The PDK used here is ASAP7 with modified .lib files: the timing, capacitance and power values were changed, while the .lef, .gds and wire RC files are unchanged. All results below are for the modified .lib, and differ from what the original PDK gives.

### config.mk
export PLATFORM = asap7
export DESIGN_NAME = led_pwm_driver_flat
export DESIGN_NICKNAME = d
export VERILOG_FILES = /design/src/rtl/led_pwm_driver_if.sv /design/src/rtl/led_pwm_driver.sv /design/src/flat_wrapper.sv
export SDC_FILE = /design/constraint.sdc
export NUM_CORES = 1
export LEC_CHECK = 0
export BC_NLDM_LIB_FILES = /design/modified/asap7sc7p5t_AO_RVT_FF_nldm_211120.lib /design/modified/asap7sc7p5t_INVBUF_RVT_FF_nldm_220122.lib /design/modified/asap7sc7p5t_OA_RVT_FF_nldm_211120.lib /design/modified/asap7sc7p5t_SIMPLE_RVT_FF_nldm_211120.lib /design/modified/asap7sc7p5t_SEQ_RVT_FF_nldm_220123.lib
export BUFFER_PORTS_ARGS = -buffer_cell BUFx2_ASAP7_75t_R
export CAP_MARGIN = 20
export CORE_UTILIZATION = 40
export CORNER = BC
export DETAILED_ROUTE_END_ITERATION = 6
export PLACE_DENSITY = 0.66
export SLEW_MARGIN = 20
export SYNTH_ARGS = -nofsm -noshare
export SYNTH_HDL_FRONTEND = slang
export SYNTH_SLANG_ARGS = --single-unit
export TNS_END_PERCENT = 50
### constraint.sdc
# times in ps, capacitances in fF
create_clock -name clk -period 250 [get_ports clk]
set_input_delay 37.5 -clock clk [delete_from_list [all_inputs] [get_ports clk]]
set_output_delay 37.5 -clock clk [all_outputs]
set_load 1 [all_outputs]
### src/rtl/led_pwm_driver_if.sv
// PWM driver interface: duty/enable request in, LED drive and status out.
interface led_pwm_driver_if #(
  parameter int unsigned CW = 32
);
  logic          en;
  logic [31:0]   duty_in;
  logic          pwm_out;
  logic          period_start;
  logic [CW-1:0] duty_q;
  logic          sat;

  // Driver side: supplies enable and duty, observes the LED and status.
  modport master (
    output en, duty_in,
    input  pwm_out, period_start, duty_q, sat
  );

  // PWM block side.
  modport slave (
    input  en, duty_in,
    output pwm_out, period_start, duty_q, sat
  );
endinterface

### src/rtl/led_pwm_driver.sv
// Fixed-period PWM LED driver fed by the ramp counter.
// Duty is clamped to PERIOD and double-buffered into duty_q so that it only changes
// at a period boundary (or continuously while disabled).
// Optional feature macro: PWM_MIN_ON_EN -- duties in 1..MIN_ON-1 are forced to 0 at load.
module led_pwm_driver #(
  parameter int unsigned PERIOD = 10,
  parameter int unsigned CW     = 32,
  parameter int unsigned MIN_ON = 2
) (
  input  logic              clk,
  input  logic              rst,
  led_pwm_driver_if.slave   bus
);

`ifdef PWM_MIN_ON_EN
  localparam bit MIN_ON_EN = 1'b1;
`else
  localparam bit MIN_ON_EN = 1'b0;
`endif

  localparam logic [31:0]   PERIOD_W = 32'(PERIOD);
  localparam logic [CW-1:0] PERIOD_C = CW'(PERIOD);
  localparam logic [CW-1:0] LAST     = CW'(PERIOD - 1);
  localparam logic [CW-1:0] MIN_C    = CW'(MIN_ON);

  logic [CW-1:0] cnt;
  logic          clamp;
  logic [CW-1:0] duty_sat;
  logic [CW-1:0] duty_ld;
  logic          wrap;
  logic          load;

  // Clamp is decided on the full 32-bit request before narrowing to CW.
  assign clamp    = bus.duty_in > PERIOD_W;
  assign duty_sat = clamp ? PERIOD_C : CW'(bus.duty_in);
  // With the min-on feature, sub-visible duties collapse to fully off instead of flickering.
  assign duty_ld  = (MIN_ON_EN && (duty_sat != '0) && (duty_sat < MIN_C)) ? '0 : duty_sat;

  assign wrap = (cnt == LAST);
  // While disabled the shadow tracks the request every cycle; while running only at the wrap.
  assign load = !bus.en || wrap;

  // Period counter, shadow duty and registered outputs; outputs use pre-edge cnt/duty_q.
  always_ff @(posedge clk) begin
    if (rst) begin
      cnt              <= '0;
      bus.duty_q       <= '0;
      bus.pwm_out      <= 1'b0;
      bus.period_start <= 1'b0;
      bus.sat          <= 1'b0;
    end else begin
      bus.pwm_out      <= bus.en && (cnt < bus.duty_q);
      bus.period_start <= bus.en && (cnt == '0);
      bus.sat          <= load && clamp;
      if (load)
        bus.duty_q <= duty_ld;
      cnt <= (!bus.en || wrap) ? '0 : cnt + CW'(1);
    end
  end

endmodule

### src/flat_wrapper.sv
// flat-port wrapper written by rule: the top's interface ports become plain ports
module led_pwm_driver_flat 
#(
  parameter int unsigned PERIOD = 10,
  parameter int unsigned CW     = 32,
  parameter int unsigned MIN_ON = 2
)
  (clk, rst, bus_en, bus_duty_in, bus_pwm_out, bus_period_start, bus_duty_q, bus_sat);
  led_pwm_driver_if #(.CW(CW)) bus_i ();
  input  logic clk;
  input  logic rst;
  input wire logic [$bits(bus_i.en)-1:0] bus_en;
  input wire logic [$bits(bus_i.duty_in)-1:0] bus_duty_in;
  output wire logic [$bits(bus_i.pwm_out)-1:0] bus_pwm_out;
  output wire logic [$bits(bus_i.period_start)-1:0] bus_period_start;
  output wire logic [$bits(bus_i.duty_q)-1:0] bus_duty_q;
  output wire logic [$bits(bus_i.sat)-1:0] bus_sat;
  assign bus_i.en = bus_en;
  assign bus_i.duty_in = bus_duty_in;
  assign bus_pwm_out = bus_i.pwm_out;
  assign bus_period_start = bus_i.period_start;
  assign bus_duty_q = bus_i.duty_q;
  assign bus_sat = bus_i.sat;
  led_pwm_driver #(.PERIOD(PERIOD), .CW(CW), .MIN_ON(MIN_ON)) u_core (.clk(clk), .rst(rst), .bus(bus_i));
endmodule
### asap7_excerpts/config.mk
# Excerpt of asap7/config.mk
# The design's config.mk overrides what is set with ?=.
export DONT_USE_CELLS          = *x1p*_ASAP7* *xp*_ASAP7*
export DONT_USE_CELLS          += SDF* ICG*
export PLACE_DENSITY ?= 0.60
export MIN_ROUTING_LAYER       ?= M2
export MIN_CLK_ROUTING_LAYER   ?= M4
export MAX_ROUTING_LAYER       ?= M7
### asap7_excerpts/tech.lef
# Excerpt of asap7/lef/asap7_tech_1x_201209.lef
LAYER M1
  TYPE ROUTING ;
  DIRECTION VERTICAL ;
  PITCH 0.036 ;
  WIDTH 0.018 ;
END M1
LAYER M2
  TYPE ROUTING ;
  DIRECTION HORIZONTAL ;
  WIDTH 0.018 ;
  PITCH 0.045 0.036 ;
END M2
LAYER M3
  TYPE ROUTING ;
  DIRECTION VERTICAL ;
  PITCH 0.036 ;
  WIDTH 0.018 ;
END M3
LAYER M4
  TYPE ROUTING ;
  DIRECTION HORIZONTAL ;
  PITCH 0.048 ;
  WIDTH 0.024 ;
END M4
LAYER M5
  TYPE ROUTING ;
  DIRECTION VERTICAL ;
  PITCH 0.048 ;
  WIDTH 0.024 ;
END M5
LAYER M6
  TYPE ROUTING ;
  DIRECTION HORIZONTAL ;
  PITCH 0.064 ;
  WIDTH 0.032 ;
END M6
LAYER M7
  TYPE ROUTING ;
  DIRECTION VERTICAL ;
  PITCH 0.064 ;
  WIDTH 0.032 ;
  TYPE ROUTING ;
  DIRECTION VERTICAL ;
END M7
# Excerpt of asap7/lef/asap7sc7p5t_28_R_1x_220121a.lef
SITE asap7sc7p5t
  CLASS CORE ;
  SIZE 0.054 BY 0.270 ;
END asap7sc7p5t
### asap7_excerpts/setRC.tcl
# Excerpt of asap7/setRC.tcl
# kohm/um and fF/um, for estimates until the routed wires are extracted.
set_layer_rc -layer M2 -resistance 4.62311E-02 -capacitance 1.84542E-01
set_layer_rc -layer M3 -resistance 3.63251E-02 -capacitance 1.53955E-01
set_layer_rc -layer M4 -resistance 2.03083E-02 -capacitance 1.89434E-01
set_layer_rc -layer M5 -resistance 1.93005E-02 -capacitance 1.71593E-01
set_layer_rc -layer M6 -resistance 1.18619E-02 -capacitance 1.76146E-01
set_layer_rc -layer M7 -resistance 1.25311E-02 -capacitance 1.47030E-01
set_wire_rc -signal -resistance 3.23151E-02 -capacitance 1.73323E-01
set_wire_rc -clock -resistance 5.13971E-02 -capacitance 1.44549E-01
### asap7_excerpts/modified/cells.lib
/* Modified .lib (not the original ASAP7 values) */
/* Excerpt of the modified library that the flow read. Cells: for some kinds of gate, the type with
   the most total area after synthesis (run 1). Some cells of the worst setup path after layout (run
   1) are included. Delay tables are given for some arcs of that path, cut to the rows and columns
   near its slews and loads. Further tables are examples, with their first few index points only.
   Units and nominal conditions, the same in each file, are given once. Everything else is left out.
   */
/* /design/modified/asap7sc7p5t_AO_RVT_FF_nldm_211120.lib (modified) */
library (asap7sc7p5t_AO_RVT_FF_nldm_211120) {
  delay_model : table_lookup;
  capacitive_load_unit (1,ff);
  leakage_power_unit : "1pW";
  time_unit : "1ps";
  voltage_unit : "1V";
  input_threshold_pct_fall : 50;
  input_threshold_pct_rise : 50;
  nom_voltage : 0.77;
  output_threshold_pct_fall : 50;
  output_threshold_pct_rise : 50;
  slew_lower_threshold_pct_fall : 10;
  slew_lower_threshold_pct_rise : 10;
  slew_upper_threshold_pct_fall : 90;
  slew_upper_threshold_pct_rise : 90;
  lu_table_template (delay_template_7x7_x1) {
    variable_1 : input_net_transition;
    variable_2 : total_output_net_capacitance;
  }
  cell (AO32x1_ASAP7_75t_R) {
    area : 0.11664;
    leakage_power () {
      value : 132.921;
    }
    pin (Y) {
      direction : output;
      function : "(A1 * A2 * A3) + (B1 * B2)";
      timing () {
        related_pin : "A1";
        timing_sense : positive_unate;
        timing_type : combinational;
        cell_rise (delay_template_7x7_x1) {
          index_1 ("5, 10");
          index_2 ("0.72, 1.44, 2.88");
          values ( \
            "19.4187, 22.5177, 27.7968", \
            "20.9867, 24.0788, 29.3671" \
          );
        }
      }
    }
    pin (A1) {
      direction : input;
      capacitance : 0.539255;
      rise_capacitance : 0.534502;
      fall_capacitance : 0.539255;
    }
    pin (A2) {
      direction : input;
      capacitance : 0.455645;
      rise_capacitance : 0.455645;
      fall_capacitance : 0.452396;
    }
    pin (A3) {
      direction : input;
      capacitance : 0.501925;
      rise_capacitance : 0.501925;
      fall_capacitance : 0.498417;
    }
    pin (B1) {
      direction : input;
      capacitance : 0.471332;
      rise_capacitance : 0.470604;
      fall_capacitance : 0.471332;
    }
    pin (B2) {
      direction : input;
      capacitance : 0.429796;
      rise_capacitance : 0.429796;
      fall_capacitance : 0.424816;
    }
  }
}
/* /design/modified/asap7sc7p5t_INVBUF_RVT_FF_nldm_220122.lib (modified) */
library (asap7sc7p5t_INVBUF_RVT_FF_nldm_211120) {
  lu_table_template (delay_template_7x7_x1) {
    variable_1 : input_net_transition;
    variable_2 : total_output_net_capacitance;
  }
  power_lut_template (power_template_7x7_x1) {
    variable_1 : input_transition_time;
    variable_2 : total_output_net_capacitance;
  }
  cell (BUFx2_ASAP7_75t_R) {
    area : 0.0729;
    leakage_power () {
      value : 106.984;
    }
    pin (Y) {
      direction : output;
      function : "A";
      timing () {
        related_pin : "A";
        timing_sense : positive_unate;
        timing_type : combinational;
        cell_rise (delay_template_7x7_x1) {
          index_1 ("5, 10, 20");
          index_2 ("1.44, 2.88, 5.76");
          values ( \
            "8.08479, 9.54185, 12.1255", \
            "9.05625, 10.5096, 13.0949", \
            "10.7779, 12.2221, 14.8008" \
          );
        }
      }
      internal_power () {
        related_pin : "A";
        rise_power (power_template_7x7_x1) {
          index_1 ("5, 10, 20");
          index_2 ("1.44, 2.88, 5.76");
          values ( \
            "0.164474, 0.17198, 0.179946", \
            "0.159551, 0.166087, 0.173671", \
            "0.155371, 0.159937, 0.164" \
          );
        }
      }
    }
    pin (A) {
      direction : input;
      capacitance : 0.496256;
      rise_capacitance : 0.496256;
      fall_capacitance : 0.495967;
    }
  }
  cell (INVx1_ASAP7_75t_R) {
    area : 0.04374;
    leakage_power () {
      value : 37.1825;
    }
    pin (Y) {
      direction : output;
      function : "!A";
      timing () {
        related_pin : "A";
        timing_sense : negative_unate;
        timing_type : combinational;
        cell_rise (delay_template_7x7_x1) {
          index_1 ("5, 10, 20");
          index_2 ("0.72, 1.44");
          values ( \
            "4.47881, 6.18182", \
            "5.75337, 7.632", \
            "7.55712, 10.0525" \
          );
        }
      }
    }
    pin (A) {
      direction : input;
      capacitance : 0.717902;
      rise_capacitance : 0.717862;
      fall_capacitance : 0.717902;
    }
  }
}
/* /design/modified/asap7sc7p5t_OA_RVT_FF_nldm_211120.lib (modified) */
library (asap7sc7p5t_OA_RVT_FF_nldm_211120) {
  lu_table_template (delay_template_7x7_x1) {
    variable_1 : input_net_transition;
    variable_2 : total_output_net_capacitance;
  }
  cell (OAI21x1_ASAP7_75t_R) {
    area : 0.11664;
    leakage_power () {
      value : 159.34;
    }
    pin (Y) {
      direction : output;
      function : "(!A1 * !A2) + (!B)";
      timing () {
        related_pin : "A1";
        timing_sense : negative_unate;
        timing_type : combinational;
        cell_rise (delay_template_7x7_x1) {
          index_1 ("5, 10");
          index_2 ("0.72, 1.44, 2.88");
          values ( \
            "8.23403, 10.3032, 14.3068", \
            "9.85988, 11.8966, 15.9124" \
          );
        }
      }
    }
    pin (A1) {
      direction : input;
      capacitance : 1.40031;
      rise_capacitance : 1.40031;
      fall_capacitance : 1.38416;
    }
    pin (A2) {
      direction : input;
      capacitance : 1.21918;
      rise_capacitance : 1.2177;
      fall_capacitance : 1.21918;
    }
    pin (B) {
      direction : input;
      capacitance : 1.55815;
      rise_capacitance : 1.55745;
      fall_capacitance : 1.55815;
    }
  }
}
/* /design/modified/asap7sc7p5t_SIMPLE_RVT_FF_nldm_211120.lib (modified) */
library (asap7sc7p5t_SIMPLE_RVT_FF_nldm_250407) {
  lu_table_template (delay_template_7x7) {
    variable_1 : input_net_transition;
    variable_2 : total_output_net_capacitance;
  }
  power_lut_template (power_template_7x7) {
    variable_1 : input_transition_time;
    variable_2 : total_output_net_capacitance;
  }
  cell (AND2x4_ASAP7_75t_R) {
    area : 0.1458;
    pin (Y) {
      direction : output;
      function : "(A * B)";
      timing () {
        related_pin : "B";
        timing_sense : positive_unate;
        timing_type : combinational;
        cell_rise (delay_template_7x7) {
          index_1 ("5, 10, 20");
          index_2 ("2.88, 5.76, 11.52");
          values ( \
            "8.7105, 10.258, 12.9338", \
            "9.61391, 11.159, 13.8347", \
            "11.2124, 12.7666, 15.4414" \
          );
        }
      }
    }
    pin (A) {
      direction : input;
      capacitance : 0.902632;
      rise_capacitance : 0.902632;
      fall_capacitance : 0.884544;
    }
    pin (B) {
      direction : input;
      capacitance : 0.86984;
      rise_capacitance : 0.868296;
      fall_capacitance : 0.86984;
    }
  }
  cell (AND3x1_ASAP7_75t_R) {
    area : 0.08748;
    cell_leakage_power : 139.282;
    leakage_power () {
      value : 139.282;
    }
    pin (Y) {
      direction : output;
      function : "(A * B * C)";
      internal_power () {
        related_pin : "C";
        rise_power (power_template_7x7) {
          index_1 ("5, 10");
          index_2 ("0.72, 1.44, 2.88");
          values ( \
            "0.271594, 0.278969, 0.28787", \
            "0.263585, 0.270881, 0.279809" \
          );
        }
      }
    }
    pin (A) {
      direction : input;
      capacitance : 0.522658;
      rise_capacitance : 0.521938;
      fall_capacitance : 0.522658;
    }
    pin (B) {
      direction : input;
      capacitance : 0.489958;
      rise_capacitance : 0.489958;
      fall_capacitance : 0.481021;
    }
    pin (C) {
      direction : input;
      capacitance : 0.516334;
      rise_capacitance : 0.516334;
      fall_capacitance : 0.506782;
    }
  }
  cell (MAJx2_ASAP7_75t_R) {
    area : 0.13122;
    cell_leakage_power : 178.717;
    leakage_power () {
      value : 178.717;
    }
    pin (Y) {
      direction : output;
      function : "(A * B) + (A * C) + (B * C)";
      timing () {
        related_pin : "A";
        timing_sense : positive_unate;
        timing_type : combinational;
        cell_rise (delay_template_7x7) {
          index_1 ("5, 10");
          index_2 ("1.44, 2.88");
          values ( \
            "11.7221, 13.5356", \
            "12.7408, 14.5516" \
          );
        }
      }
    }
    pin (A) {
      direction : input;
      capacitance : 0.481865;
      rise_capacitance : 0.481865;
      fall_capacitance : 0.481642;
    }
    pin (B) {
      direction : input;
      capacitance : 0.913011;
      rise_capacitance : 0.904944;
      fall_capacitance : 0.913011;
    }
    pin (C) {
      direction : input;
      capacitance : 0.786254;
      rise_capacitance : 0.784392;
      fall_capacitance : 0.786254;
    }
  }
  cell (NAND2x1_ASAP7_75t_R) {
    area : 0.08748;
    cell_leakage_power : 74.4833;
    leakage_power () {
      value : 74.4833;
    }
    pin (Y) {
      direction : output;
      function : "(!A) + (!B)";
      timing () {
        related_pin : "A";
        timing_sense : negative_unate;
        timing_type : combinational;
        cell_rise (delay_template_7x7) {
          index_1 ("5, 10");
          index_2 ("0.72, 1.44");
          values ( \
            "4.65296, 5.85432", \
            "5.63639, 6.84492" \
          );
        }
      }
    }
    pin (A) {
      direction : input;
      capacitance : 0.938713;
      rise_capacitance : 0.938713;
      fall_capacitance : 0.90942;
    }
    pin (B) {
      direction : input;
      capacitance : 0.940078;
      rise_capacitance : 0.938678;
      fall_capacitance : 0.940078;
    }
  }
  cell (OR4x1_ASAP7_75t_R) {
    area : 0.10206;
    cell_leakage_power : 118.825;
    leakage_power () {
      value : 118.825;
    }
    pin (Y) {
      direction : output;
      function : "(A) + (B) + (C) + (D)";
      timing () {
        related_pin : "B";
        timing_sense : positive_unate;
        timing_type : combinational;
        cell_fall (delay_template_7x7) {
          index_1 ("20, 40");
          index_2 ("5.76, 11.52");
          values ( \
            "33.014, 44.0322", \
            "36.2432, 47.2816" \
          );
        }
      }
      timing () {
        related_pin : "C";
        timing_sense : positive_unate;
        timing_type : combinational;
        cell_fall (delay_template_7x7) {
          index_1 ("10, 20, 40, 80");
          index_2 ("1.44, 2.88");
          values ( \
            "22.4433, 26.1169", \
            "23.8188, 27.4926", \
            "26.2239, 29.9437", \
            "29.9076, 33.7479" \
          );
        }
      }
      timing () {
        related_pin : "D";
        timing_sense : positive_unate;
        timing_type : combinational;
        cell_fall (delay_template_7x7) {
          index_1 ("20, 40");
          index_2 ("5.76, 11.52");
          values ( \
            "33.7525, 44.7763", \
            "35.7595, 46.7959" \
          );
        }
      }
    }
    pin (A) {
      direction : input;
      capacitance : 0.604376;
      rise_capacitance : 0.604376;
      fall_capacitance : 0.60295;
    }
    pin (B) {
      direction : input;
      capacitance : 0.564553;
      rise_capacitance : 0.553972;
      fall_capacitance : 0.564553;
    }
    pin (C) {
      direction : input;
      capacitance : 0.563347;
      rise_capacitance : 0.551693;
      fall_capacitance : 0.563347;
    }
    pin (D) {
      direction : input;
      capacitance : 0.580008;
      rise_capacitance : 0.567336;
      fall_capacitance : 0.580008;
    }
  }
  cell (TIELOx1_ASAP7_75t_R) {
    area : 0.04374;
    cell_leakage_power : 2.73241;
    leakage_power () {
      value : 2.73241;
    }
    pin (L) {
      direction : output;
      function : "0";
    }
  }
  cell (XOR2x2_ASAP7_75t_R) {
    area : 0.16038;
    cell_leakage_power : 168.76;
    leakage_power () {
      value : 168.76;
    }
    pin (Y) {
      direction : output;
      function : "(A * !B) + (!A * B)";
      timing () {
        related_pin : "B";
        timing_sense : non_unate;
        timing_type : combinational;
        cell_rise (delay_template_7x7) {
          index_1 ("10, 20");
          index_2 ("1.44, 2.88, 5.76");
          values ( \
            "18.5362, 20.453, 23.7154", \
            "20.6972, 22.6123, 25.8764" \
          );
        }
      }
    }
    pin (A) {
      direction : input;
      capacitance : 1.08545;
      rise_capacitance : 1.0014;
      fall_capacitance : 1.08545;
    }
    pin (B) {
      direction : input;
      capacitance : 1.1791;
      rise_capacitance : 1.1791;
      fall_capacitance : 1.17197;
    }
  }
}
/* /design/modified/asap7sc7p5t_SEQ_RVT_FF_nldm_220123.lib (modified) */
library (asap7sc7p5t_SEQ_RVT_FF_nldm_220123) {
  lu_table_template (delay_template_7x7) {
    variable_1 : input_net_transition;
    variable_2 : total_output_net_capacitance;
  }
  power_lut_template (passive_power_template_7x1) {
    variable_1 : input_transition_time;
  }
  cell (DFFHQNx1_ASAP7_75t_R) {
    area : 0.2916;
    leakage_power () {
      value : 177.824;
    }
    pin (QN) {
      direction : output;
      function : "IQN";
      timing () {
        related_pin : "CLK";
        timing_sense : non_unate;
        timing_type : rising_edge;
        cell_fall (delay_template_7x7) {
          index_1 ("10, 20, 40");
          index_2 ("5.76, 11.52");
          values ( \
            "33.7701, 43.366", \
            "35.5334, 45.149", \
            "38.0812, 47.69" \
          );
        }
      }
    }
    pin (CLK) {
      direction : input;
      capacitance : 0.54811;
      rise_capacitance : 0.543321;
      fall_capacitance : 0.54811;
      internal_power () {
        when : "(!D * !QN)";
        fall_power (passive_power_template_7x1) {
          index_1 ("5, 10");
          values ( \
            "0.642345, 0.63716" \
          );
        }
      }
    }
    pin (D) {
      direction : input;
      capacitance : 0.652417;
      rise_capacitance : 0.652417;
      fall_capacitance : 0.650219;
    }
    ff (IQN,IQNN) {
      clocked_on : "CLK";
      next_state : "!D";
    }
  }
}
The following results are with the modified .lib, not the original.
# Use of the excerpt's cells after synthesis (run 1)
[synth_cells_by_type] cell="DFFHQNx1" count=39 area_um2=11.372
[synth_cells_by_type] cell="AND3x1" count=30 area_um2=2.624
[synth_cells_by_type] cell="BUFx2" count=32 area_um2=2.333
[synth_cells_by_type] cell="NAND2x1" count=20 area_um2=1.750
[synth_cells_by_type] cell="OR4x1" count=12 area_um2=1.225
[synth_cells_by_type] cell="XOR2x2" count=6 area_um2=0.962
[synth_cells_by_type] cell="OAI21x1" count=6 area_um2=0.700
[synth_cells_by_type] cell="INVx1" count=11 area_um2=0.481
[synth_cells_by_type] cell="AO32x1" count=4 area_um2=0.467
[synth_cells_by_type] cell="MAJx2" count=3 area_um2=0.394
[synth_cells_by_type] cell="AND2x4" count=1 area_um2=0.146
[synth_cells_by_type] cell="TIELOx1" count=1 area_um2=0.044
[synth_cells_by_type] cell="other types (12)" count=52 area_um2=5.132
[synth_cells_by_type] cell="all cells" count=217 area_um2=27.629

# Slew, load and delay along the final worst setup path (run 1)
# Loads are pin plus wire capacitance. Wire resistance can move a delay away from a plain table lookup.
[layout_path_start] kind="register -> register" launch_clock_arrival_ps=22.8
[layout_path_arcs] cell="DFFHQNx1" pins="CLK -> QN" edge_in_out="rise -> fall" wire_delay_in_ps=0.0 in_slew_ps=16.1 fanout=7 load_fF=5.93 cell_delay_ps=34.9
[layout_path_arcs] cell="OR5x1" pins="B -> Y" edge_in_out="fall -> fall" wire_delay_in_ps=0.5 in_slew_ps=26.2 fanout=7 load_fF=4.97 cell_delay_ps=35.9
[layout_path_arcs] cell="OR4x1" pins="B -> Y" edge_in_out="fall -> fall" wire_delay_in_ps=0.4 in_slew_ps=27.1 fanout=9 load_fF=7.49 cell_delay_ps=36.6
[layout_path_arcs] cell="OR4x1" pins="D -> Y" edge_in_out="fall -> fall" wire_delay_in_ps=1.8 in_slew_ps=36.2 fanout=8 load_fF=6.37 cell_delay_ps=36.2
[layout_path_arcs] cell="OR4x1" pins="C -> Y" edge_in_out="fall -> fall" wire_delay_in_ps=0.9 in_slew_ps=30.8 fanout=2 load_fF=1.82 cell_delay_ps=26.0
[layout_path_arcs] cell="XOR2x2" pins="B -> Y" edge_in_out="fall -> rise" wire_delay_in_ps=0.2 in_slew_ps=12.6 fanout=1 load_fF=0.91 cell_delay_ps=18.4
[layout_path_arcs] cell="AND2x4" pins="B -> Y" edge_in_out="rise -> rise" wire_delay_in_ps=0.1 in_slew_ps=5.4 fanout=1 load_fF=0.86 cell_delay_ps=7.7
[layout_path_end] arrival_time_ps=222.4 required_ps=267.9 slack_ps=45.4

The following results are with the modified .lib, not the original.
==> results.md, run 1 <==
- WHS: 20.9 ps
- Ant diodes: 0
- Initial Util: 41.3%
- Post-Layout Inst Area: about 31 sq um
- Hold buffers post-CTS: 0
- Fin. max-slew vios: 0
- Worst vdd ir: 2.19 mV
- Clk_skew: 3.30 ps
- Number of setup buffers added after CTS: 0
- Worst Path Arrival: 222 ps
- I/O pin count: 70
- Final Hold Fails: 0
- CTS tree: built
- DRT antenna net count: 0
- Worst slew pin tran: between 40 and 50 ps
- DR vias: 1932
- Top cells by area, synth: DFFHQNx1 41%, AND3x1 9.5%, BUFx2 8.4%
- Mean post-synth cell area: 0.127 sq um
- Synth area leader: DFFHQNx1
- Die height: 10.3 microns
- Seq/Total Area, Yosys: between 40% and 50%
- Total gr overflow: 0
- Die width: 10.3 microns
- Max Cap Viol: 0
- Routed wire length: approximately 500 microns
- Synth cell types: 24
- Dpl hpwl: 390 microns
- Synthesis-to-finish area growth: 13.1%
- Placed insts: just over 300
- Die Area: 106 sq um
- Fmax: 4.89 GHz
- Clock root buffer: BUFx2
- Routed len/inst: 1.54 microns
- Worst-path clk slew: 17 ps
- Slew headroom: 85.8%
- Final Net Count: 290
- Post-Syn Area: 27.6 sq um
- Post-Syn Instances: 217
- Util after Layout: 46.7%
- Register bit total from synthesis: 39
- Final period util: roughly four fifths
- Worst-Skew Late Latency: 24 ps
- Clock sinks: 39
- Pwr dens: 11200 nW/um^2
- Core Footprint: 66.9 sq um
- Fillers: 341
- Startpoint Class: flop
- Synth warn: 1
- Crit end category: flop
- First-pass iteration count of the detailed router: 2
- Setup TNS: 0 ps
- Vias in the first global route: 1855
- Final cell count without fillers: 316
- DRC: 0
- Worst hold path class: primary input to flop
- Maximum clock path buffer count: 2
- Overall global routing resource usage: 5.87%
- Site row count: 30
- Number of buffers created by CTS: 5
- RSZ-0062 raised after global routing: false
- H-tree levels: 2
- Worst-path maximum fanout: 9
- Input/output buffers: 41
- Setup Crit Path Kind: flop to flop
- Setup violations, final: 0
- # resized after CTS: 0
- Min Tclk post-route: 205 ps
- Via density: 6.11
- Share of the synthesized area in the top cell type: about 41%
- Share of layout cells above drive strength 1: 29.7%
- Initial DRC count: 66
- First-pass GRT wire length: 810 microns
- Leak: 26.5 nW
- Post-DP Area: around 31 sq um
- Pin count of the biggest net entering global routing: 29
- Final GP Congestion: between 0.5 and 0.6
- Critical Path RT: 268 ps
- Status: finished, final reports clean
[worst max-delay path, stage by stage, from the launching register on]
cell,delay (ps)
DFFHQNx1,35
OR5x1,36
OR4x1,37
OR4x1,36
OR4x1,26
XOR2x2,18
AND2x4,8
[sequential cells by signal (all words and copies together), names as in the netlist]
signal,cells
u_core.bus.period_start,1
u_core.bus.sat,1
u_core.cnt,32
u_core.bus.pwm_out,1
u_core.bus.duty_q,4
[layout make-up]
class | instances | area [sq um] | share of cell area, %
flip-flops and latches | 39 | 11.4 | 36.4
well taps | 60 | 1.75 | 5.60
repair buffers | 41 | 2.99 | 9.56
clock buffers | 7 | 0.569 | 1.82
tie cells | 28 | 1.22 | 3.92
multi-input cells | 129 | 12.8 | 41.0
inverters | 11 | 0.481 | 1.54
clock inverters | 1 | 0.0583 | 0.187
[power breakdown]
| part | leakage [nW] | switching [mW] | internal [mW] | total, mW |
|---|---|---|---|---|
| logic | 18.4 | 0.0140 | 0.0138 | 0.0279 |
| registers | 7.56 | 0.00183 | 0.208 | 0.210 |
| clock network | 0.492 | 0.0771 | 0.0350 | 0.112 |
[logic make-up (layout without fill, tap and decap cells)]
group	count (synthesis)	in the layout	share of synthesized area (%)
and+or+nand+nor	107	107	36.1
adders and majority gates	3	3	1.42
AOI/OAI and AO/OA	13	13	5.38
other	1	28	0.158
DFF	39	39	41.2
buffers and inverters	48	60	12.3
xor gates and xnor gates	6	6	3.48
[layout by cell type (no fill, tap or decap), drive strengths merged, types with 7 or more instances in the layout]
master,instances
AND2,7
AND3,30
BUF,48
DFFHQN,39
INV,12
NAND2,20
OR2,10
OR3,12
OR4,12
TIELO,28
[final timing paths]
kind | from | slack [ps] | endpoint | cells past startpoint
min | bus_en | 21 | u_core.cnt[0]$_SDFF_PP0_ | 2
max | u_core.cnt[1]$_SDFF_PP0_ | 45 | u_core.cnt[31]$_SDFF_PP0_ | 6
min reg2reg | u_core.cnt[4]$_SDFF_PP0_ | 28 | u_core.cnt[4]$_SDFF_PP0_ | 2
max reg2reg | u_core.cnt[1]$_SDFF_PP0_ | 45 | u_core.cnt[31]$_SDFF_PP0_ | 6
[routing by layer]
layer	up-vias	global-route usage [%]	wire length, microns	share of wire, %
M7	-	0	0	0
M6	0	0	0	0
M5	0	3.50	40	8.2
M4	44	3.37	47	9.7
M3	121	10.8	222	46
M2	985	11.3	176	36
M1	782	-	-	-
[synth_stat cells]
master	count
AND3x1	30
OR4x1	12
INVx1	11
OR3x1	12
MAJx2	3
BUFx2	32
BUFx4f	1
AND2x4	1
AND5x1	4
XOR2x2	6
AND2x2	6
BUFx3	2
OR2x2	10
DFFHQNx1	39
AO21x1	1
AOI21x1	1
OR5x1	6
AO32x1	4
OA211x2	1
TIELOx1	1
AND4x1	6
BUFx6f	2
OAI21x1	6
NAND2x1	20
[per-stage QoR]
stage	power, mW	worst slack (ps)
CTS	0.351	47.6
finish	0.350	45.4
floorplan	0.241	65.6
detailed placement	0.245	46.0
global placement	0.245	48.2
global route	0.360	40.1
No activity file was read; power rests on OpenSTA's default activity.
==> run 2: changes to the inputs <==
==> constraint.sdc (replaced) <==
# times in ps, capacitances in fF
create_clock -name clk -period 210 [get_ports clk]
set_input_delay 31.5 -clock clk [delete_from_list [all_inputs] [get_ports clk]]
set_output_delay 31.5 -clock clk [all_outputs]
set_load 1 [all_outputs]
The following results are with the modified .lib, not the original.
==> run 2 against run 1 <==
Compared with the run above: cell area rose by 0.56%; clock power increased by 21%; register-to-register slack worse by 10 ps; routed wire length grew 2.5%; sequential share of layout area fell by 0.20 points; critical path type unchanged; final cell count increased by 0.63%; sequential power up 19%; critical path depth did not move; clock skew fell by 0.93 ps; power rose by 20%; non-clock buffer count up 2; die area unchanged.
==> results.md, run 2 (synthesized netlist as in run 1, its figures left out) <==
- Total gr overflow: 0 (unchanged)
- Status: finished, final reports clean
- Share of layout cells above drive strength 1: 30.2% (+0.55 points)
- # resized after CTS: 0 (unchanged)
- Crit-path most repeated cell: OR4x1
- Largest register by flop count: u_core.cnt
- Final Net Count: 292 (+0.69%)
- Overall global routing resource usage: 5.98% (+0.11 points)
- Initial DRC count: 49 (-26%)
- Final Power: 0.419 mW (+20%)
- First-pass iteration count of the detailed router: 3 (+1)
- Pre-CTS WS: 31.2 ps (-14.8 ps)
- Die Area: 106 sq um (unchanged)
- Clk_skew: 2.36 ps (-0.931 ps)
- Setup TNS: 0 ps (unchanged)
- Most common cell after layout, fill and taps aside: BUFx2
- Clock share of power: 32.2% (+0.2 points)
- DRC: 0 (unchanged)
- Initial Util: 41.3% (unchanged)
- R2R setup slack: 35 ps (-10 ps)
- Leak: 26.8 nW (+1.5%)
- Worst slew pin tran: 44.8 ps (-0.766 ps)
- Ant diodes: 0 (unchanged)
- Number of buffers created by CTS: 5 (unchanged)
- Core Footprint: 66.9 sq um (unchanged)
- Comb pwr share: 8.0% (about the same)
- Worst Path Arrival: 194 ps (-29 ps)
- Die height: 10.3 microns (unchanged)
- Register area: 11.4 sq um (unchanged)
- Flop pwr share: 59.8% (-0.2 points)
- Hold buffers post-CTS: 0 (unchanged)
- Synthesis-to-finish area growth: 13.8%
- Pint: 0.306 mW (+19%)
- I/O pin count: 70 (unchanged)
- Fmax: 5.72 GHz (+17%)
- Startpoint Class: flop
- Clock root buffer: BUFx2
- Pin count of the biggest net entering global routing: 29 (unchanged)
- M2 wire length: 185 microns (+5.1%)
- M3 WL: 223 microns (+0.45%)
- Largest registers: u_core.cnt (32), u_core.bus.duty_q (4)
- Dpl hpwl: 388 microns (-0.72%)
- Max FFs per register: 32 (unchanged)
- Input/output buffers: 41 (unchanged)
- Setup Crit Path Kind: flop to flop
- Vias in the first global route: 1975 (+6.5%)
- Number of setup buffers added after CTS: 0 (unchanged)
- Worst-path clk slew: 17 ps (about the same)
- Crit end category: flop
- Commonest cells after routing, fill and taps aside: 46 x BUFx2, 39 x DFFHQNx1, 30 x AND3x1
- Slew headroom: 86.0% (+0.24 points)
- Fin. max-slew vios: 0 (unchanged)
- First-pass GRT wire length: 839 microns (+3.6%)
- Final GP Congestion: 0.524 (-3.3%)
- M4 wire len: 44 microns (-6.4%)
- Final setup margin: 35.1 ps (-10.3 ps)
- CTS tree: built
- Switching share of power: 26.8% (+0.29 points)
- Fillers: 365 (+7.0%)
- Setup violations, final: 0 (unchanged)
- Worst-Skew Late Latency: 24 ps (about the same)
- Multi-input logic area: 12.8 sq um (unchanged)
- Final Hold Fails: 0 (unchanged)
- DRT antenna net count: 0 (unchanged)
- Slowest CP cell: OR5x1
- Max Cap Viol: 0 (unchanged)
- CP Cell Sequence: OR5x1 > OR4x1 > OR4x1 > OR4x1 > XOR2x2 > AND2x4
- Net Switching: 0.112 mW (+21%)
- Maximum clock path buffer count: 2 (unchanged)
- Die width: 10.3 microns (unchanged)
- Routed len/inst: 1.57 microns (+1.8%)
- Routed wire length: 498 microns (+2.5%)
- RSZ-0062 raised after global routing: false
- Pwr dens: 13300 nW/um^2 (+19%)
- Worst hold path class: primary input to flop
- Slowest stage delay, CP: 37 ps (about the same)
- Worst-path maximum fanout: 7 (-2)
- Worst vdd ir: 2.91 mV (+33%)
- Min Tclk post-route: 175 ps (-29.7 ps)
- DR vias: 1951 (+0.98%)
- Via density: 6.14 (+0.35%)
- Final period util: 83.3% (+1.5 points)
- Site row count: 30 (unchanged)
- H-tree levels: 2 (unchanged)
- Clock sinks: 39 (unchanged)
- Critical Path RT: 229 ps (-39 ps)
## run 2: cell types whose count changed in the layout (fill, tap and decap cells not counted)
cell,before,now
BUFx3,0,2
## run 2: power by group through the flow
stage	Sequential (mW)	Combinational [mW]	Clock (mW)
after floorplan	0.258	0.0290	0
after global placement	0.259	0.0326	0
after detailed placement	0.259	0.0329	0
after CTS	0.250	0.0329	0.135
after global routing	0.250	0.0360	0.142
final	0.250	0.0333	0.135
## run 2: critical path, delay by kind of cell (launching register included)
family	cells	cell delay (ps)
xor gates and xnor gates	1	19
DFF	1	34
and+or+nand+nor	5	116
## run 2: final cells by class
type                    instances  area share, %
clock buffers                   7           1.81
clock inverters                 1          0.186
flip-flops and latches         39           36.2
inverters                      11           1.53
well taps                      60           5.57
multi-input cells             129           40.8
repair buffers                 43           10.1
tie cells                      28           3.90
## run 2: metrics by stage
step	std cells	instance area [sq um]	hold WS (ps)	utilization [%]
6_report	318	31.4	14.9	47.0
5_1_grt	318	31.4	14.2	47.0
4_1_cts	318	31.4	15.1	47.0
3_5_place_dp	310	30.8	28.2	46.0
3_3_place_gp	310	30.8	28.3	46.0
2_1_floorplan	244	28.8	26.9	-
## run 2: final timing paths
check	startpoint	endpoint	cells after the start
setup / recovery	u_core.cnt[2]$_SDFF_PP0_	u_core.cnt[31]$_SDFF_PP0_	6
hold / removal	bus_en	u_core.cnt[0]$_SDFF_PP0_	2
setup reg to reg	u_core.cnt[2]$_SDFF_PP0_	u_core.cnt[31]$_SDFF_PP0_	6
hold reg to reg	u_core.cnt[30]$_SDFF_PP0_	u_core.cnt[30]$_SDFF_PP0_	2
## run 2: per-layer routing
layer	part of all wire [%]	vias up	GRT usage [%]
M7	0	-	0
M6	0	0	0
M5	8.8	0	3.66
M4	8.8	47	3.18
M3	45	112	11.1
M2	37	1006	11.5
M1	-	786	-
==> run 3: changes to the inputs <==
--- a/config.mk
+++ b/config.mk
@@ -11,7 +11,7 @@
 export CORE_UTILIZATION = 40
 export CORNER = BC
 export DETAILED_ROUTE_END_ITERATION = 6
-export PLACE_DENSITY = 0.66
+export PLACE_DENSITY = 0.68
 export SLEW_MARGIN = 20
 export SYNTH_ARGS = -nofsm -noshare
 export SYNTH_HDL_FRONTEND = slang
==> constraint.sdc (replaced) <==
# times in ps, capacitances in fF
create_clock -name clk -period 150 [get_ports clk]
set_input_delay 22.5 -clock clk [delete_from_list [all_inputs] [get_ports clk]]
set_output_delay 22.5 -clock clk [all_outputs]
set_load 1 [all_outputs]
The following results are with the modified .lib, not the original.
==> run 3 against run 2 <==
Compared with the run above: the run now ends with setup timing unresolved; maximum frequency increased by 15%; clock power increased by 30%; critical endpoint unchanged; critical path depth did not move.
==> results.md, run 3 (synthesized netlist as in run 1, its figures left out) <==
- Status: complete, but fails checks
- Failing checks: setup timing
- Die height: 10.3 microns (unchanged)
- Die Area: 106 sq um (unchanged)
- Site row count: 30 (unchanged)
- Max FFs per register: 32 (unchanged)
- Slowest stage delay, CP: 29 ps (-8 ps)
- Total gr overflow: 0 (unchanged)
- Final setup margin: -1.52 ps (-36.6 ps)
- Crit path from: u_core.cnt[9]$_SDFF_PP0_
- RSZ-0062 raised after global routing: true
- Crit-path most repeated cell: OR4x1
- Overall global routing resource usage: 6.29% (+0.32 points)
- Net Switching: 0.164 mW (+46%)
- Routed wire length: 527 microns (+5.8%)
- CTS tree: built
- Worst vdd ir: 4.14 mV (+42%)
- Maximum clock path buffer count: 2 (unchanged)
- Setup Crit Path Kind: flop to flop
- Placed insts: 336 (+8.4%)
- Fmax: 6.60 GHz (+15%)
- Max Cap Viol: 0 (unchanged)
- Worst-path clk slew: 18 ps (about the same)
- Clock share of power: 30.6% (-1.6 points)
- WHS Path Cells: 2 (unchanged)
- Worst r2r src: u_core.cnt[9]$_SDFF_PP0_
- Flop pwr share: 60.5% (+0.7 points)
- Vias in the first global route: 2134 (+8.1%)
- DR vias: 2033 (+4.2%)
- Clk_skew: 2.23 ps (-0.130 ps)
- Clock sinks: 39 (unchanged)
- Routed len/inst: 1.52 microns (-3.0%)
- First-pass GRT wire length: 879 microns (+4.8%)
- CP Cell Sequence: OR5x1 > OR4x1 > OR4x1 > OR4x1 > XOR2x2 > AND2x4
- Final GP Congestion: 0.539 (+2.9%)
- Share of layout cells above drive strength 1: 37.3% (+7.0 points)
- R2R setup slack: -2 ps (-37 ps)
- Dpl hpwl: 421 microns (+8.5%)
- RR Endpoint: u_core.cnt[31]$_SDFF_PP0_
- Via density: 5.86 (-4.5%)
- Fin. max-slew vios: 0 (unchanged)
- Reg2reg path depth: 6 (unchanged)
- Largest registers: u_core.cnt (32), u_core.bus.duty_q (4)
- Pwr dens: 17000 nW/um^2 (+27%)
- Initial Util: 41.3% (unchanged)
- Worst hold path class: primary input to flop
- Worst-Skew Late Latency: 24 ps (about the same)
- Final period util: 101% (+18 points)
- Largest register by flop count: u_core.cnt
- Number of buffers created by CTS: 5 (unchanged)
- Min Tclk post-route: 152 ps (-23.4 ps)
- Clock root buffer: BUFx2
- CP endpoint: u_core.cnt[31]$_SDFF_PP0_
- Pint: 0.412 mW (+35%)
- DRT antenna net count: 0 (unchanged)
- First-pass iteration count of the detailed router: 3 (unchanged)
- Final cell count without fillers: 347 (+9.1%)
- Input/output buffers: 41 (unchanged)
- Final Net Count: 321 (+9.9%)
- DRC: 0 (unchanged)
- I/O pin count: 70 (unchanged)
- Pin count of the biggest net entering global routing: 26 (-10%)
- Setup TNS: -3.67 ps (-3.67 ps)
- Worst-path maximum fanout: 3 (-4)
- Comb pwr share: 8.9% (+0.9 points)
- Worst Path Arrival: 171 ps (-23 ps)
- Startpoint Class: flop
- Critical Path RT: 170 ps (-59 ps)
- Synthesis-to-finish area growth: 23.1%
- Worst slew pin tran: 26.1 ps (-18.7 ps)
- H-tree levels: 2 (unchanged)
- Leak: 32.3 nW (+20%)
- Initial DRC count: 59 (+20%)
- Commonest cells after routing, fill and taps aside: 46 x BUFx2, 39 x DFFHQNx1, 30 x AND3x1
- Crit end category: flop
- Slew headroom: 91.8% (+5.8 points)
- Most common cell after layout, fill and taps aside: BUFx2
- Final Hold Fails: 0 (unchanged)
- Ant diodes: 0 (unchanged)
- Switching share of power: 28.5% (+1.7 points)
- Slowest CP cell: OR5x1
- Die width: 10.3 microns (unchanged)
- Core Footprint: 66.9 sq um (unchanged)
- Setup violations, final: 3 (+3)
## run 3: changes by cell type in the layout (fill, tap and decap cells not counted), sizes merged
cell and change:
BUF +27, INV +2
## run 3: what timing repair did
item / CTS / global route
setup buffers: 0 / 3
hold buffers: 0 / 0
pin swaps: 5 / 5
gates resized for setup: 2 / 0
setup endpoints to repair: 3 / 6
## run 3: layer usage
layer  routed length (microns)  global-route usage, %
M2                         194                   11.9
M3                         239                   12.1
M4                          51                   3.33
M5                          42                   3.54
M6                           0                      0
M7                           0                      0
## run 3: through the flow
| stage | worst slack, ps | area (sq um) | util (%) | total power [mW] | hold slack, ps |
|---|---|---|---|---|---|
| after floorplan | -31.9 | 28.8 | - | 0.402 | 26.9 |
| after global placement | -5.40 | 33.1 | 49.5 | 0.411 | 28.0 |
| after detailed placement | -5.73 | 33.1 | 49.5 | 0.411 | 27.7 |
| after CTS | -1.45 | 33.7 | 50.4 | 0.576 | 5.37 |
| after global routing | -5.18 | 34.0 | 50.8 | 0.590 | 4.61 |
| final | -1.52 | 34.0 | 50.8 | 0.576 | 6.00 |
## run 3: layout make-up
cell class / instances / area, sq um
Multi-Input combinational cell: 129 / 12.8
Clock buffer: 5 / 0.365
Timing Repair Buffer: 72 / 5.82
Clock inverter: 3 / 0.175
Sequential cell: 39 / 11.4
Tie cell: 28 / 1.22
Fill cell: 358 / 32.9
Inverter: 11 / 0.481
Tap cell: 60 / 1.75
## run 3: worst min-delay path by stage
stage                               from                   endpoint
2_1_floorplan  u_core.cnt[30]$_SDFF_PP0_  u_core.cnt[30]$_SDFF_PP0_
3_3_place_gp   u_core.cnt[30]$_SDFF_PP0_  u_core.cnt[30]$_SDFF_PP0_
3_5_place_dp   u_core.cnt[30]$_SDFF_PP0_  u_core.cnt[30]$_SDFF_PP0_
4_1_cts                           bus_en   u_core.cnt[0]$_SDFF_PP0_
5_1_grt                           bus_en   u_core.cnt[0]$_SDFF_PP0_
6_report                          bus_en   u_core.cnt[0]$_SDFF_PP0_
## run 3: critical path, delay by kind of cell (launching register included)
kind	cells	cell delay [ps]
xor gates and xnor gates	1	18
DFF	1	25
and+or+nand+nor	5	103
## run 3: power groups by stage
stage          sequential, mW  clock (mW)  combinational, mW
2_1_floorplan           0.361           0             0.0406
3_3_place_gp            0.361           0             0.0499
3_5_place_dp            0.361           0             0.0502
4_1_cts                 0.349       0.177             0.0503
5_1_grt                 0.348       0.187             0.0555
6_report                0.348       0.176             0.0514
